===== src/rtl/hazard_pkg.sv =====
// -----------------------------------------------------------------------------
// hazard_pkg
// Shared types for the pipeline hazard controller.
//   state_e : controller FSM state (RUN, FLUSH, MEM_WAIT), 2-bit encoded
//   prio_e  : resolved hazard class for the current cycle (NONE, LU, BR, MEM)
//   resolve_prio() : fixed-priority arbitration mem_busy > branch > load-use
// -----------------------------------------------------------------------------
package hazard_pkg;

    typedef enum logic [1:0] {
        RUN      = 2'd0,
        FLUSH    = 2'd1,
        MEM_WAIT = 2'd2
    } state_e;

    typedef enum logic [1:0] {
        NONE = 2'd0,
        LU   = 2'd1,
        BR   = 2'd2,
        MEM  = 2'd3
    } prio_e;

    // Highest-priority hazard wins; lower classes are either held by the
    // frozen stages (under MEM) or irrelevant (wrong-path ID under BR).
    function automatic prio_e resolve_prio(input logic mem_busy,
                                           input logic branch_taken,
                                           input logic load_use);
        prio_e p;
        if (mem_busy) begin
            p = MEM;
        end else if (branch_taken) begin
            p = BR;
        end else if (load_use) begin
            p = LU;
        end else begin
            p = NONE;
        end
        return p;
    endfunction

endpackage


===== src/rtl/hazard_sat_counter.sv =====
// -----------------------------------------------------------------------------
// hazard_sat_counter
// Parameterised-width up counter that sticks at all-ones.
//   clk_i : rising-edge clock
//   clr_i : synchronous clear (wins over inc_i)
//   inc_i : increment request for this cycle
//   cnt_o : current count
// -----------------------------------------------------------------------------
module hazard_sat_counter #(
    parameter int W = 32
) (
    input  logic         clk_i,
    input  logic         clr_i,
    input  logic         inc_i,
    output logic [W-1:0] cnt_o
);

    localparam logic [W-1:0] CNT_MAX  = {W{1'b1}};
    localparam logic [W-1:0] CNT_ZERO = {W{1'b0}};
    localparam logic [W-1:0] CNT_ONE  = W'(1);

    logic [W-1:0] cnt_q;
    logic [W-1:0] cnt_d;

    // Next count: clear, saturating increment, or hold.
    always_comb begin
        cnt_d = cnt_q;
        if (clr_i) begin
            cnt_d = CNT_ZERO;
        end else if (inc_i && (cnt_q != CNT_MAX)) begin
            cnt_d = cnt_q + CNT_ONE;
        end else begin
            cnt_d = cnt_q;
        end
    end

    // Count register.
    always_ff @(posedge clk_i) begin
        cnt_q <= cnt_d;
    end

    assign cnt_o = cnt_q;

endmodule


===== src/rtl/pipeline_hazard_ctrl.sv =====
// -----------------------------------------------------------------------------
// pipeline_hazard_ctrl
// Freeze/flush controller for a 5-stage pipeline. Resolves, by fixed priority,
// data-memory stalls (mem_busy), taken branches resolved in EX and load-use
// hazards, with an FSM for multi-cycle IF/ID flush windows and memory-wait
// timeout supervision. Control outputs are Mealy: decoded from the registered
// state and the current inputs.
//
// Optional feature macro: HAZARD_STATS_EN adds stall_cnt_o / flush_cnt_o
// (width `WORD_LEN, normally supplied by defines.v).
//
// Ports
//   clk_i, rst_i           : clock, synchronous active-high reset
//   id_src1_i, id_src2_i   : source registers of the ID instruction
//   id_use_src2_i          : ID instruction reads id_src2_i
//   ex_mem_read_i          : EX instruction is a load
//   ex_dest_i              : EX instruction destination register
//   branch_taken_i         : EX resolved a taken branch
//   mem_busy_i             : data memory not ready
//   *_freeze_o             : hold PC / pipe register
//   if_id_flush_o, id_ex_flush_o : load a bubble
//   mem_timeout_o          : sticky memory-wait timeout
//   stall_cnt_o, flush_cnt_o     : statistics (HAZARD_STATS_EN only)
// -----------------------------------------------------------------------------
`ifdef HAZARD_STATS_EN
`ifndef WORD_LEN
`define WORD_LEN 32
`endif
`endif

module pipeline_hazard_ctrl
    import hazard_pkg::*;
#(
    parameter int REG_ADDR_W   = 4,
    parameter int FLUSH_CYCLES = 1,
    parameter int MEM_TIMEOUT  = 255
) (
    input  logic                  clk_i,
    input  logic                  rst_i,
    input  logic [REG_ADDR_W-1:0] id_src1_i,
    input  logic [REG_ADDR_W-1:0] id_src2_i,
    input  logic                  id_use_src2_i,
    input  logic                  ex_mem_read_i,
    input  logic [REG_ADDR_W-1:0] ex_dest_i,
    input  logic                  branch_taken_i,
    input  logic                  mem_busy_i,
    output logic                  pc_freeze_o,
    output logic                  if_id_freeze_o,
    output logic                  id_ex_freeze_o,
    output logic                  ex_mem_freeze_o,
    output logic                  mem_wb_freeze_o,
    output logic                  if_id_flush_o,
    output logic                  id_ex_flush_o,
    output logic                  mem_timeout_o
`ifdef HAZARD_STATS_EN
    ,
    output logic [`WORD_LEN-1:0]  stall_cnt_o,
    output logic [`WORD_LEN-1:0]  flush_cnt_o
`endif
);

    localparam int WAIT_W = $clog2(MEM_TIMEOUT + 1);
    localparam int FL_W   = $clog2(FLUSH_CYCLES + 1);

    localparam logic [WAIT_W-1:0] WAIT_ZERO   = {WAIT_W{1'b0}};
    localparam logic [WAIT_W-1:0] WAIT_ONE    = WAIT_W'(1);
    localparam logic [WAIT_W-1:0] WAIT_MAX    = {WAIT_W{1'b1}};
    localparam logic [WAIT_W-1:0] TIMEOUT_VAL = WAIT_W'(MEM_TIMEOUT);

    localparam logic [FL_W-1:0] FL_ZERO   = {FL_W{1'b0}};
    localparam logic [FL_W-1:0] FL_ONE    = FL_W'(1);
    localparam logic [FL_W-1:0] FL_RELOAD = FL_W'(FLUSH_CYCLES - 1);

    localparam logic [REG_ADDR_W-1:0] REG_ZERO = {REG_ADDR_W{1'b0}};

    state_e            state_q, state_d;
    state_e            eff_state_s;
    prio_e             prio_s;
    logic [FL_W-1:0]   flush_left_q, flush_left_d;
    logic [WAIT_W-1:0] wait_cnt_q, wait_cnt_d;
    logic              mem_timeout_q, mem_timeout_d;
    logic              lu_s;
    logic              branch_next_s;

    // Register 0 is hardwired, so a load targeting it never creates a hazard.
    assign lu_s = ex_mem_read_i && (ex_dest_i != REG_ZERO) &&
                  ((ex_dest_i == id_src1_i) ||
                   (id_use_src2_i && (ex_dest_i == id_src2_i)));

    // During the reset cycle the outputs decode as RUN regardless of state.
    assign eff_state_s = rst_i ? RUN : state_q;
    assign prio_s      = resolve_prio(mem_busy_i, branch_taken_i, lu_s);

    // A one-cycle window needs no FLUSH state: the branch cycle covers it.
    assign branch_next_s = (FL_RELOAD == FL_ZERO) ? 1'b0 : 1'b1;

    // State register with synchronous reset.
    always_ff @(posedge clk_i) begin
        if (rst_i) begin
            state_q       <= RUN;
            flush_left_q  <= FL_ZERO;
            wait_cnt_q    <= WAIT_ZERO;
            mem_timeout_q <= 1'b0;
        end else begin
            state_q       <= state_d;
            flush_left_q  <= flush_left_d;
            wait_cnt_q    <= wait_cnt_d;
            mem_timeout_q <= mem_timeout_d;
        end
    end

    // Next-state logic: flush window countdown and memory-wait supervision.
    always_comb begin
        state_d      = state_q;
        flush_left_d = flush_left_q;
        wait_cnt_d   = WAIT_ZERO;
        case (eff_state_s)
            FLUSH: begin
                case (prio_s)
                    MEM: begin
                        // Frozen: window holds, wait is not supervised here.
                        state_d      = FLUSH;
                        flush_left_d = flush_left_q;
                    end
                    BR: begin
                        flush_left_d = FL_RELOAD;
                        state_d      = branch_next_s ? FLUSH : RUN;
                    end
                    default: begin
                        // Load-use is ignored: the ID instruction is being flushed.
                        if (flush_left_q <= FL_ONE) begin
                            flush_left_d = FL_ZERO;
                            state_d      = RUN;
                        end else begin
                            flush_left_d = flush_left_q - FL_ONE;
                            state_d      = FLUSH;
                        end
                    end
                endcase
            end
            default: begin
                // RUN, and MEM_WAIT once memory is ready, share one decode.
                case (prio_s)
                    MEM: begin
                        state_d = MEM_WAIT;
                        if (eff_state_s == MEM_WAIT) begin
                            wait_cnt_d = (wait_cnt_q == WAIT_MAX) ? wait_cnt_q
                                                                  : wait_cnt_q + WAIT_ONE;
                        end else begin
                            wait_cnt_d = WAIT_ONE;
                        end
                    end
                    BR: begin
                        flush_left_d = FL_RELOAD;
                        state_d      = branch_next_s ? FLUSH : RUN;
                    end
                    default: begin
                        state_d = RUN;
                    end
                endcase
            end
        endcase
        mem_timeout_d = mem_timeout_q || (wait_cnt_d == TIMEOUT_VAL);
    end

    // Output decode: freeze and flush are never raised on the same register.
    always_comb begin
        pc_freeze_o     = 1'b0;
        if_id_freeze_o  = 1'b0;
        id_ex_freeze_o  = 1'b0;
        ex_mem_freeze_o = 1'b0;
        mem_wb_freeze_o = 1'b0;
        if_id_flush_o   = 1'b0;
        id_ex_flush_o   = 1'b0;
        case (prio_s)
            MEM: begin
                pc_freeze_o     = 1'b1;
                if_id_freeze_o  = 1'b1;
                id_ex_freeze_o  = 1'b1;
                ex_mem_freeze_o = 1'b1;
                mem_wb_freeze_o = 1'b1;
            end
            BR: begin
                if_id_flush_o = 1'b1;
                id_ex_flush_o = 1'b1;
            end
            LU: begin
                if (eff_state_s == FLUSH) begin
                    if_id_flush_o = 1'b1;
                end else begin
                    pc_freeze_o    = 1'b1;
                    if_id_freeze_o = 1'b1;
                    id_ex_flush_o  = 1'b1;
                end
            end
            default: begin
                if (eff_state_s == FLUSH) begin
                    if_id_flush_o = 1'b1;
                end else begin
                    if_id_flush_o = 1'b0;
                end
            end
        endcase
    end

    assign mem_timeout_o = mem_timeout_q;

`ifdef HAZARD_STATS_EN
    logic any_freeze_s;
    logic any_flush_s;

    assign any_freeze_s = pc_freeze_o | if_id_freeze_o | id_ex_freeze_o |
                          ex_mem_freeze_o | mem_wb_freeze_o;
    assign any_flush_s  = if_id_flush_o | id_ex_flush_o;

    hazard_sat_counter #(.W(`WORD_LEN)) u_stall_cnt (
        .clk_i (clk_i),
        .clr_i (rst_i),
        .inc_i (any_freeze_s),
        .cnt_o (stall_cnt_o)
    );

    hazard_sat_counter #(.W(`WORD_LEN)) u_flush_cnt (
        .clk_i (clk_i),
        .clr_i (rst_i),
        .inc_i (any_flush_s),
        .cnt_o (flush_cnt_o)
    );
`endif

endmodule


===== config.mk =====
export PLATFORM = ihp-sg13g2
export DESIGN_NAME = pipeline_hazard_ctrl
export DESIGN_NICKNAME = d
export VERILOG_FILES = /design/src/rtl/hazard_pkg.sv /design/src/rtl/hazard_sat_counter.sv /design/src/rtl/pipeline_hazard_ctrl.sv
export SDC_FILE = /design/constraint.sdc
export NUM_CORES = 1
export LEC_CHECK = 0
export ABC_AREA = 1
export BUFFER_PORTS_ARGS = -buffer_cell sg13g2_buf_2
export CAP_MARGIN = 20
export CORE_AREA = 20 20 83 86
export CTS_CLUSTER_SIZE = 4
export DETAILED_ROUTE_END_ITERATION = 16
export DIE_AREA = 0 0 103 106
export HOLD_SLACK_MARGIN = 0.1
export SLEW_MARGIN = 25
export SYNTH_ARGS = -nofsm -noshare
export SYNTH_HDL_FRONTEND = slang
export SYNTH_HIERARCHICAL = 1
export SYNTH_SLANG_ARGS = --single-unit

===== constraint.sdc =====
create_clock -name clk_i -period 1.55 [get_ports clk_i]
set_clock_uncertainty 0.05 [all_clocks]
set_input_delay 0.31 -clock clk_i [delete_from_list [all_inputs] [get_ports clk_i]]
set_output_delay 0.31 -clock clk_i [all_outputs]
set_load 0.005 [all_outputs]

==> impl_results.md, run 1 <==
* Outcome: finished, final reports clean
* Htree depth at 1
* Req. time, crit path at 1190 ps
* Cell Area, Placed at 1591 um2
* Gr usage total at 3.612%
* Congestion Overflow GR at 0
* Synth warn at 3
* Port bufs at 25
* Post-synthesis sequential area ratio at 41.25%
* Critical path class: in -> out
* Setup violations, final at 0
* Synth cell count leaders: inv_1 (13), dfrbpq_1 (11), nand2_1 (11)
* Startpoint types: input port
* DRC viols at 0
* Power Dens Cells at 329.6 nW/um2
* Cell variety after synth at 24
* Crit. End Element: primary output
* Vias in the first global route at 759
* Cts hold-fix bufs at 0
* Initial DRC count at 12
* Final hold vios at 0
* Max-fanout violation count at 0
* Die Area at ~11000 um2
* Mapped Cells at 95
* Worst Hold Class: in -> reg
* Fin. max-slew vios at 0
* Fin crit share at around 93%
* Antenna violations before repair at 0
* Root buffer cell: buf_2
* Wire length of the first global-routing pass at 4.255 mm
* Top FF cell, synth: dfrbpq_1
* Total clock sinks at 11
* Initial Util at 34.62%
* Top cells by area, synth: dfrbpq_1 (41%), xnor2_1 (8.9%), nand2_1 (6.1%), inv_1 (5.4%), nor2_1 (4.4%)
* Peak supply drop at 1279 uV
* Postcts setup bufs at 0
* Reg2reg path depth at 11
* # diodes at 0
* GPL Wtd Cong at 0.5885
* Leak pwr at 138.2 nW
* Layout cell share with drive strength beyond 1 at 27.82%
* Post-cts resize count at 0
* Nets@finish at 152
* Post-DR wirelength/cell at 19.07 um
* CP arrival at 1070 ps
* Post-synth top area share at 41.25%
* CTS clk-pin slew, worst paths at about 60 ps
* Final cell area excluding filler cells at 1624 um2
* Max Root-Sink Buffers at 2
* CTS tree: built
* Post-synth top area cell: dfrbpq_1
* Drt first pass iters at 4
* Fin crit period at between 1000 and 1500 ps
* Synth Register Bits at 11
* Mean post-synth cell area at 13.75 um2
* Worst slew pin tran at 293.2 ps
* Vias per cell at 5.030
* Total negative setup slack at 0 ps
* Tap Count at 0
* Die X at 103 um
* DRT Wirelength at 2.536 mm
* Hold_ws at between 200 and 250 ps
* Max Cap Violations at 0
* Rows at 16
* Largest net degree at the start of global routing at 8
* Most frequent cell after synthesis: inv_1
* RSZ-0062 raised after global routing: no
* HPWL after DPL at between 2 and 2.5 mm
* # IOs at 26
* Die H at 106 um
* Critical-path maximum fanout at 3
* Max-slew headroom at 88.31%
* Routed Antenna Nets at 0
* Later-pin clock latency in the skew report at 170 ps
* TritonCTS Buffers at 3
* Hold path depth at 2
* Total number of vias at about 670
* Core area at approximately 3800 um2
* Area Growth Syn to Fin at 24.31%
* Highest Clock Rate at 697.0 MHz
* Mapped Area at 1306 um2
==> per-layer routing <==
metal   share of wire (%)  routed length, um  global-route usage [%]  up-vias
Metal1                  -                  -                       -      374
Metal2                 48               1212                   8.414      287
Metal5                  0                  0                       0        -
Metal4               0.91                 23                       0        0
Metal3                 51               1299                   6.320        8
==> final cells by class <==
class / count / area (um2)
tie: 11 / 79.83
timing repair buffer: 29 / 255.8
inverter: 13 / 70.76
multi-input combinational: 65 / 645.9
clock inverter: 1 / 5.443
clock buffer: 3 / 27.22
fill: 250 / 2150
sequential: 11 / 538.9
==> path summary, 6_finish.rpt <==
path / from / end / slack [ps]
worst max-delay path: ex_dest_i[0] / if_id_freeze_o / 120
worst min-delay path: rst_i / mem_timeout_o / 220
worst max register to register: wait_cnt_q[0] / mem_timeout_o / 240
worst min register to register: state_q[1] / state_q[0] / 250
==> kinds of logic after synthesis <==
| kind of cell | Yosys count | share of synthesized area (%) |
|---|---|---|
| compound gates | 10 | 7.361 |
| xor+xnor | 9 | 10.00 |
| buf+inv | 18 | 8.750 |
| flops | 11 | 41.25 |
| other cells | 1 | 0.5556 |
| simple gates | 46 | 32.08 |
==> stage by stage <==
step	utilization (%)	instances	worst slack (ps)	total power, W
after floorplan	-	105	274.1	0.0004165
after global placement	42.16	129	140.0	0.0004430
after detailed placement	42.16	129	102.3	0.0004446
after CTS	43.03	133	100.1	0.0005402
after global routing	43.03	133	6.460	0.0005563
final	43.03	133	115.3	0.0005352
==> registers in the layout, summed over array words and instances (netlist names) <==
name           count
mem_timeout_o      1
wait_cnt_q         8
state_q            2
==> cell usage in the layout, fill, tap and decap left out, drive strengths merged <==
master,count
tiehi,11
o21ai,3
a21oi,7
nand4,4
nand3b,1
nand2b,2
nor3,2
inv,14
nor2b,3
xor2,1
nor4,2
nor2,11
buf,32
dfrbpq,11
xnor2,8
nand3,6
nand2,14
and2,1
==> power breakdown <==
part           switching [W]  total (W)  internal [W]
clock              0.0000566  0.0000972     0.0000405
sequential        0.00000206   0.000386      0.000384
combinational      0.0000251  0.0000522     0.0000270
==> worst max-delay path, stage by stage <==
cell,delay (ps)
buf_2,60
inv_1,60
nor2_1,40
nor4_1,150
nand4_1,110
nand2_1,50
nand4_1,120
nand2_1,80
buf_2,90
No activity file was read; power rests on OpenSTA's default activity.
==> run 2, diff against run 1 <==
--- a/config.mk
+++ b/config.mk
@@ -16,5 +16,4 @@
 export SLEW_MARGIN = 25
 export SYNTH_ARGS = -nofsm -noshare
 export SYNTH_HDL_FRONTEND = slang
-export SYNTH_HIERARCHICAL = 1
 export SYNTH_SLANG_ARGS = --single-unit
==> run 2 against run 1 <==
Largest power group unchanged. Fmax up 5.1%. Setup slack better by 70 ps. Global-route usage about the same.
==> impl_results.md, run 2 <==
* Post-cts resize count at 0 (unchanged)
* Vias per cell at 5.053 (+0.45%)
* Congestion Overflow GR at 0 (unchanged)
* Reg with most FFs: wait_cnt_q
* Post-synth top area cell: dfrbpq_1
* Startpoint types: input port
* Nets@finish at 152 (unchanged)
* Net switching power at 0.00008402 W (+0.28%)
* Port bufs at 25 (unchanged)
* Die H at 106 um (unchanged)
* Fin crit share at 88.05% (-4.5 points)
* CTS tree: built
* Area Growth Syn to Fin at 24.34% (about the same)
* Fin crit period at 1365 ps (-70.00 ps)
* Highest Clock Rate at 732.7 MHz (+5.1%)
* Peak supply drop at 3324 uV (+160%)
* Sequential Power Share at 72.1% (about the same)
* Slowest-stage cell, CP: a221oi_1
* Clock power frac at 18.1% (about the same)
* Synth Register Bits at 11 (unchanged)
* Worst slew pin tran at 267.9 ps (-25.27 ps)
* Delay of the slowest critical-path stage at 100 ps (-50 ps)
* Total number of vias at 672 (+0.45%)
* Req. time, crit path at 1190 ps (about the same)
* Commonest non-fill, non-tap cell in the layout: buf_2
* Post-synth top area share at 41.31% (+0.057 points)
* Post-synthesis sequential area ratio at 41.31% (+0.057 points)
* Crit. End Element: primary output
* Outcome: finished, final reports clean
* Most frequent cells in the layout: buf_2 (28), inv_1 (15), dfrbpq_1 (11), tiehi (11), nand2_1 (9)
* GPL Wtd Cong at 0.5835 (-0.85%)
* RSZ-0062 raised after global routing: no
* Mean post-synth cell area at 13.73 um2 (-0.14%)
* Cell Area, Placed at 1589 um2 (-0.11%)
* Top FF cell, synth: dfrbpq_1
* Final cell area excluding filler cells at 1622 um2 (-0.11%)
* Root buffer cell: buf_2
* Gate power share at 9.8% (about the same)
* Initial Util at 34.57% (-0.048 points)
* Later-pin clock latency in the skew report at 160 ps (about the same)
* Mapped Cells at 95 (unchanged)
* Postcts setup bufs at 0 (unchanged)
* Worst-path cell chain: buf_2 > inv_1 > o21ai_1 > a221oi_1 > nand3_1 > o21ai_1 > nand3_1 > o21ai_1 > buf_2
* HPWL after DPL at 2.252 mm (+2.7%)
* Power Dens Cells at 329.9 nW/um2 (about the same)
* Sw Ratio at 15.70% (+0.048 points)
* Max FFs per register at 8 (unchanged)
* Multi-input gate area at 638.7 um2 (-1.1%)
* CP arrival at 1000 ps (-70 ps)
* # IOs at 26 (unchanged)
* Top cells by area, synth: dfrbpq_1 (41%), xnor2_1 (7.8%), inv_1 (5.8%), nand3_1 (5.6%), nand2_1 (5.0%)
* Fin cells at 133 (unchanged)
* Largest net degree at the start of global routing at 8 (unchanged)
* Cell variety after synth at 25 (+4.2%)
* Total clock sinks at 11 (unchanged)
* Vias in the first global route at 692 (-8.8%)
* Wire length of the first global-routing pass at 4.183 mm (-1.7%)
* Synth cell count leaders: inv_1 (14), dfrbpq_1 (11), nand2_1 (9)
* Leak pwr at 136.3 nW (-1.4%)
* DP Worst Slack at 177.6 ps (+75.26 ps)
* Post-DR wirelength/cell at 19.37 um (+1.6%)
* Max Root-Sink Buffers at 2 (unchanged)
* Drt first pass iters at 3 (-1)
* Critical-path maximum fanout at 3 (unchanged)
* Initial DRC count at 41 (+29)
* Max Cap Violations at 0 (unchanged)
* Max-fanout violation count at 0 (unchanged)
* Setup violations, final at 0 (unchanged)
* Tap Count at 0 (unchanged)
* Final WS setup at 185.3 ps (+70.00 ps)
* Total negative setup slack at 0 ps (unchanged)
* Critical path class: in -> out
* Antenna violations before repair at 0 (unchanged)
* Filler Cells Inserted at 258 (+3.2%)
* Routed Antenna Nets at 0 (unchanged)
* Layout cell share with drive strength beyond 1 at 27.82% (unchanged)
* Cts hold-fix bufs at 0 (unchanged)
* DP Cell Count at 129 (unchanged)
* Worst Hold Class: in -> reg
* DRC viols at 0 (unchanged)
* Max-slew headroom at 89.32% (+1.0 points)
* TritonCTS Buffers at 3 (unchanged)
* Core area at 3774 um2 (unchanged)
* Die X at 103 um (unchanged)
* Die Area at 10920 um2 (unchanged)
* # diodes at 0 (unchanged)
* Gr usage total at 3.574% (-0.039 points)
* Fin. max-slew vios at 0 (unchanged)
* Final hold vios at 0 (unchanged)
* Most frequent cell after synthesis: inv_1
* Synth warn at 1 (-2)
* Rows at 16 (unchanged)
* Pint at 0.0004509 W (about the same)
* CTS clk-pin slew, worst paths at 60 ps (about the same)
* CP most frequent cell: o21ai_1
* Seq. cell area at 538.9 um2 (unchanged)
* Htree depth at 1 (unchanged)
* Mapped Area at 1305 um2 (-0.14%)
* DRT Wirelength at 2.576 mm (+1.6%)
==> run 2: logic make-up after synthesis <==
group / Yosys count / share of synthesized area [%]
xor gates and xnor gates: 8 / 8.901
buffers and inverters: 19 / 9.179
DFF: 11 / 41.31
other: 1 / 0.5563
and+or+nand+nor: 43 / 30.18
AOI/OAI and AO/OA: 13 / 9.875
==> run 2: path summary, 6_finish.rpt <==
check / to / from / slack (ps) / cells after the start
setup / recovery: id_ex_flush_o / ex_dest_i[2] / 190 / 9
hold / removal: mem_timeout_o / rst_i / 220 / 2
setup reg to reg: mem_timeout_o / wait_cnt_q[0] / 290 / 11
hold reg to reg: state_q[0] / state_q[1] / 240 / 1
==> run 2: metal layers <==
layer | share of wire [%] | global-route usage (%) | vias to the layer above | routed length [um]
Metal1 | - | - | 376 | -
Metal2 | 47 | 8.368 | 290 | 1209
Metal3 | 52 | 6.221 | 6 | 1338
Metal4 | 1.1 | 0 | 0 | 28
Metal5 | 0 | 0 | - | 0
==> run 2: worst max-delay path, delay by kind of cell <==
kind | cells | cell delay, ps
compound gates | 4 | 270
buf+inv | 3 | 220
simple gates | 2 | 200
==> run 2: layout make-up <==
class	instances	area share (%)
timing repair buffer	29	15.77
multi-input combinational	64	39.37
inverter	14	4.698
sequential	11	33.22
tie	11	4.922
clock buffer	3	1.678
clock inverter	1	0.3356
==> run 2: power by group through the flow <==
| stage | registers (W) | clock network (W) | logic (W) |
|---|---|---|---|
| 3_5_place_dp | 0.000393 | 0 | 0.0000518 |
| 5_1_grt | 0.000384 | 0.000113 | 0.0000582 |
| 4_1_cts | 0.000385 | 0.000102 | 0.0000520 |
| 2_1_floorplan | 0.000392 | 0 | 0.0000241 |
| 6_report | 0.000386 | 0.0000969 | 0.0000525 |
| 3_3_place_gp | 0.000393 | 0 | 0.0000504 |
==> run 2: through the flow <==
stage	hold slack [ps]	total power [W]	utilization, %
2_1_floorplan	203.2	0.0004162	-
3_3_place_gp	221.2	0.0004429	42.12
3_5_place_dp	224.8	0.0004446	42.12
4_1_cts	220.4	0.0005394	42.98
5_1_grt	219.8	0.0005553	42.98
6_report	224.8	0.0005351	42.98
==> run 3, diff against run 2 <==
--- a/config.mk
+++ b/config.mk
@@ -6,7 +6,7 @@
 export NUM_CORES = 1
 export LEC_CHECK = 0
 export ABC_AREA = 1
-export BUFFER_PORTS_ARGS = -buffer_cell sg13g2_buf_2
+export BUFFER_PORTS_ARGS = -buffer_cell sg13g2_buf_4
 export CAP_MARGIN = 20
 export CORE_AREA = 20 20 83 86
 export CTS_CLUSTER_SIZE = 4
==> run 3 against run 2 <==
Fmax down 0.72%. Final cell count shrank 0.75%. Clock power rose by 2%. Largest cell class unchanged. Via count shrank 2.2%. Flip-flop and latch count stayed put. Highest routed layer unchanged. Routed wire length decreased by 0.54%.
==> impl_results.md, run 3 (synthesis gave the netlist of run 2 again) <==
* Total number of vias at 657 (-2.2%)
* Root buffer cell: buf_2
* TritonCTS Buffers at 3 (unchanged)
* Port bufs at 25 (unchanged)
* Die H at 106 um (unchanged)
* CP arrival at 1010 ps (about the same)
* Post-cts resize count at 0 (unchanged)
* Routed Antenna Nets at 0 (unchanged)
* Fin crit period at 1375 ps (+9.907 ps)
* Outcome: finished, final reports clean
* Max FFs per register at 8 (unchanged)
* Most frequent cells in the layout: buf_4 (25), inv_1 (15), dfrbpq_1 (11), tiehi (11), nand2_1 (9)
* Power Dens Cells at 313.8 nW/um2 (-4.9%)
* Max-fanout violation count at 0 (unchanged)
* Htree depth at 1 (unchanged)
* Critical path class: in -> out
* Tot Pwr at 0.0005494 W (+2.7%)
* Postcts setup bufs at 0 (unchanged)
* Worst Path Buf+Inv at 3 (unchanged)
* Total negative setup slack at 0 ps (unchanged)
* Peak supply drop at 883.2 uV (-73%)
* Max Cap Violations at 0 (unchanged)
* Congestion Overflow GR at 0 (unchanged)
* # IOs at 26 (unchanged)
* Initial Util at 34.57% (unchanged)
* Reg with most FFs: wait_cnt_q
* Multi-input gate area at 638.7 um2 (unchanged)
* Delay of the slowest critical-path stage at 120 ps (+20 ps)
* Gr usage total at 3.535% (-0.039 points)
* Worst-path cell chain: buf_4 > inv_1 > o21ai_1 > a221oi_1 > nand3_1 > o21ai_1 > nand3_1 > o21ai_1 > buf_4
* Drt first pass iters at 4 (+1)
* Fin. max-slew vios at 0 (unchanged)
* Slowest-stage cell, CP: buf_4
* Layout cell share with drive strength beyond 1 at 28.03% (+0.21 points)
* Wire length of the first global-routing pass at 4.075 mm (-2.6%)
* Fin crit share at 88.69% (+0.64 points)
* CTS clk-pin slew, worst paths at 70 ps (about the same)
* # diodes at 0 (unchanged)
* CP most frequent cell: o21ai_1
* Max-slew headroom at 93.91% (+4.6 points)
* Leak pwr at 133.8 nW (-1.8%)
* Critical-path maximum fanout at 3 (unchanged)
* Later-pin clock latency in the skew report at 170 ps (about the same)
* Antenna violations before repair at 0 (unchanged)
* Total clock sinks at 11 (unchanged)
* Largest net degree at the start of global routing at 8 (unchanged)
* Tap Count at 0 (unchanged)
* Area Growth Syn to Fin at 34.21%
* Post-DR wirelength/cell at 19.41 um (+0.21%)
* Filler Cells Inserted at 240 (-7.0%)
* Worst Hold Class: in -> reg
* Nets@finish at 151 (-0.66%)
* Cts hold-fix bufs at 0 (unchanged)
* GPL Wtd Cong at 0.5843 (+0.14%)
* Die Area at 10920 um2 (unchanged)
* Core area at 3774 um2 (unchanged)
* Worst path top cell family by delay: compound AO/OA/AOI/OAI gates
* Setup violations, final at 0 (unchanged)
* Highest Clock Rate at 727.5 MHz (-0.72%)
* Seq. cell area at 538.9 um2 (unchanged)
* Startpoint types: input port
* Die X at 103 um (unchanged)
* CTS tree: built
* RSZ-0062 raised after global routing: no
* Crit. End Element: primary output
* Max Root-Sink Buffers at 2 (unchanged)
* Req. time, crit path at 1190 ps (about the same)
* Initial DRC count at 42 (+2.4%)
* Vias in the first global route at 692 (unchanged)
* Worst slew pin tran at 152.8 ps (-115.1 ps)
* Rows at 16 (unchanged)
* Vias per cell at 4.977 (-1.5%)
* DRC viols at 0 (unchanged)
* HPWL after DPL at 2.221 mm (-1.4%)
* DRT Wirelength at 2.562 mm (-0.54%)
* Final hold vios at 0 (unchanged)
* Commonest non-fill, non-tap cell in the layout: buf_4
[run 3: cell count changes in the layout (fill, tap and decap cells not counted)]
| cell | before | now |
|---|---|---|
| buf_2 | 28 | 3 |
| buf_1 | 4 | 3 |
| buf_4 | 0 | 25 |
[run 3: layer usage]
| metal | share of wire [%] | routed length [um] | GRT usage, % |
|---|---|---|---|
| Metal2 | 46 | 1185 | 8.000 |
| Metal3 | 53 | 1352 | 6.353 |
| Metal4 | 0.94 | 24 | 0 |
| Metal5 | 0 | 0 | 0 |
[run 3: stage by stage]
| step | hold slack (ps) | util, % | area, um2 | setup slack [ps] | instances |
|---|---|---|---|---|---|
| after detailed placement | 221.1 | 45.53 | 1718 | 168.6 | 128 |
| after CTS | 215.6 | 46.39 | 1751 | 163.8 | 132 |
| after global routing | 196.5 | 46.39 | 1751 | 45.61 | 132 |
| after global placement | 221.6 | 45.53 | 1718 | 201.8 | 128 |
| after floorplan | 203.2 | - | 1377 | 353.5 | 105 |
| final | 217.8 | 46.39 | 1751 | 175.4 | 132 |
[run 3: path summary, 6_finish.rpt]
check | start | endpoint | slack [ps] | cells past startpoint
worst min register to register | state_q[1] | state_q[0] | 240 | 1
worst min-delay path | rst_i | mem_timeout_o | 220 | 2
worst max register to register | wait_cnt_q[0] | mem_timeout_o | 300 | 11
worst max-delay path | ex_dest_i[2] | id_ex_flush_o | 180 | 9
[run 3: where the power goes]
group          switching [W]  total [W]  internal (W)
combinational      0.0000257  0.0000655     0.0000397
sequential        0.00000189   0.000385      0.000384
clock              0.0000578  0.0000985     0.0000406
[run 3: final cells by class]
| type | instances | area share, % |
|---|---|---|
| repair buffers | 28 | 21.97 |
| clock inverters | 1 | 0.3109 |
| flip-flops and latches | 11 | 30.78 |
| multi-input cells | 64 | 36.48 |
| inverters | 14 | 4.352 |
| clock buffers | 3 | 1.554 |
| tie cells | 11 | 4.560 |
[run 3: worst register-to-register path: stages, from the launching register on]
cell and delay [ps]:
dfrbpq_1 240, nand3_1 140, buf_1 130, nor2_2 70
nand3_1 110, nand2b_1 60, nand2_1 60, nor2_2 70
nand2_2 50, nor2b_2 60, nand2_2 60, a21oi_2 50
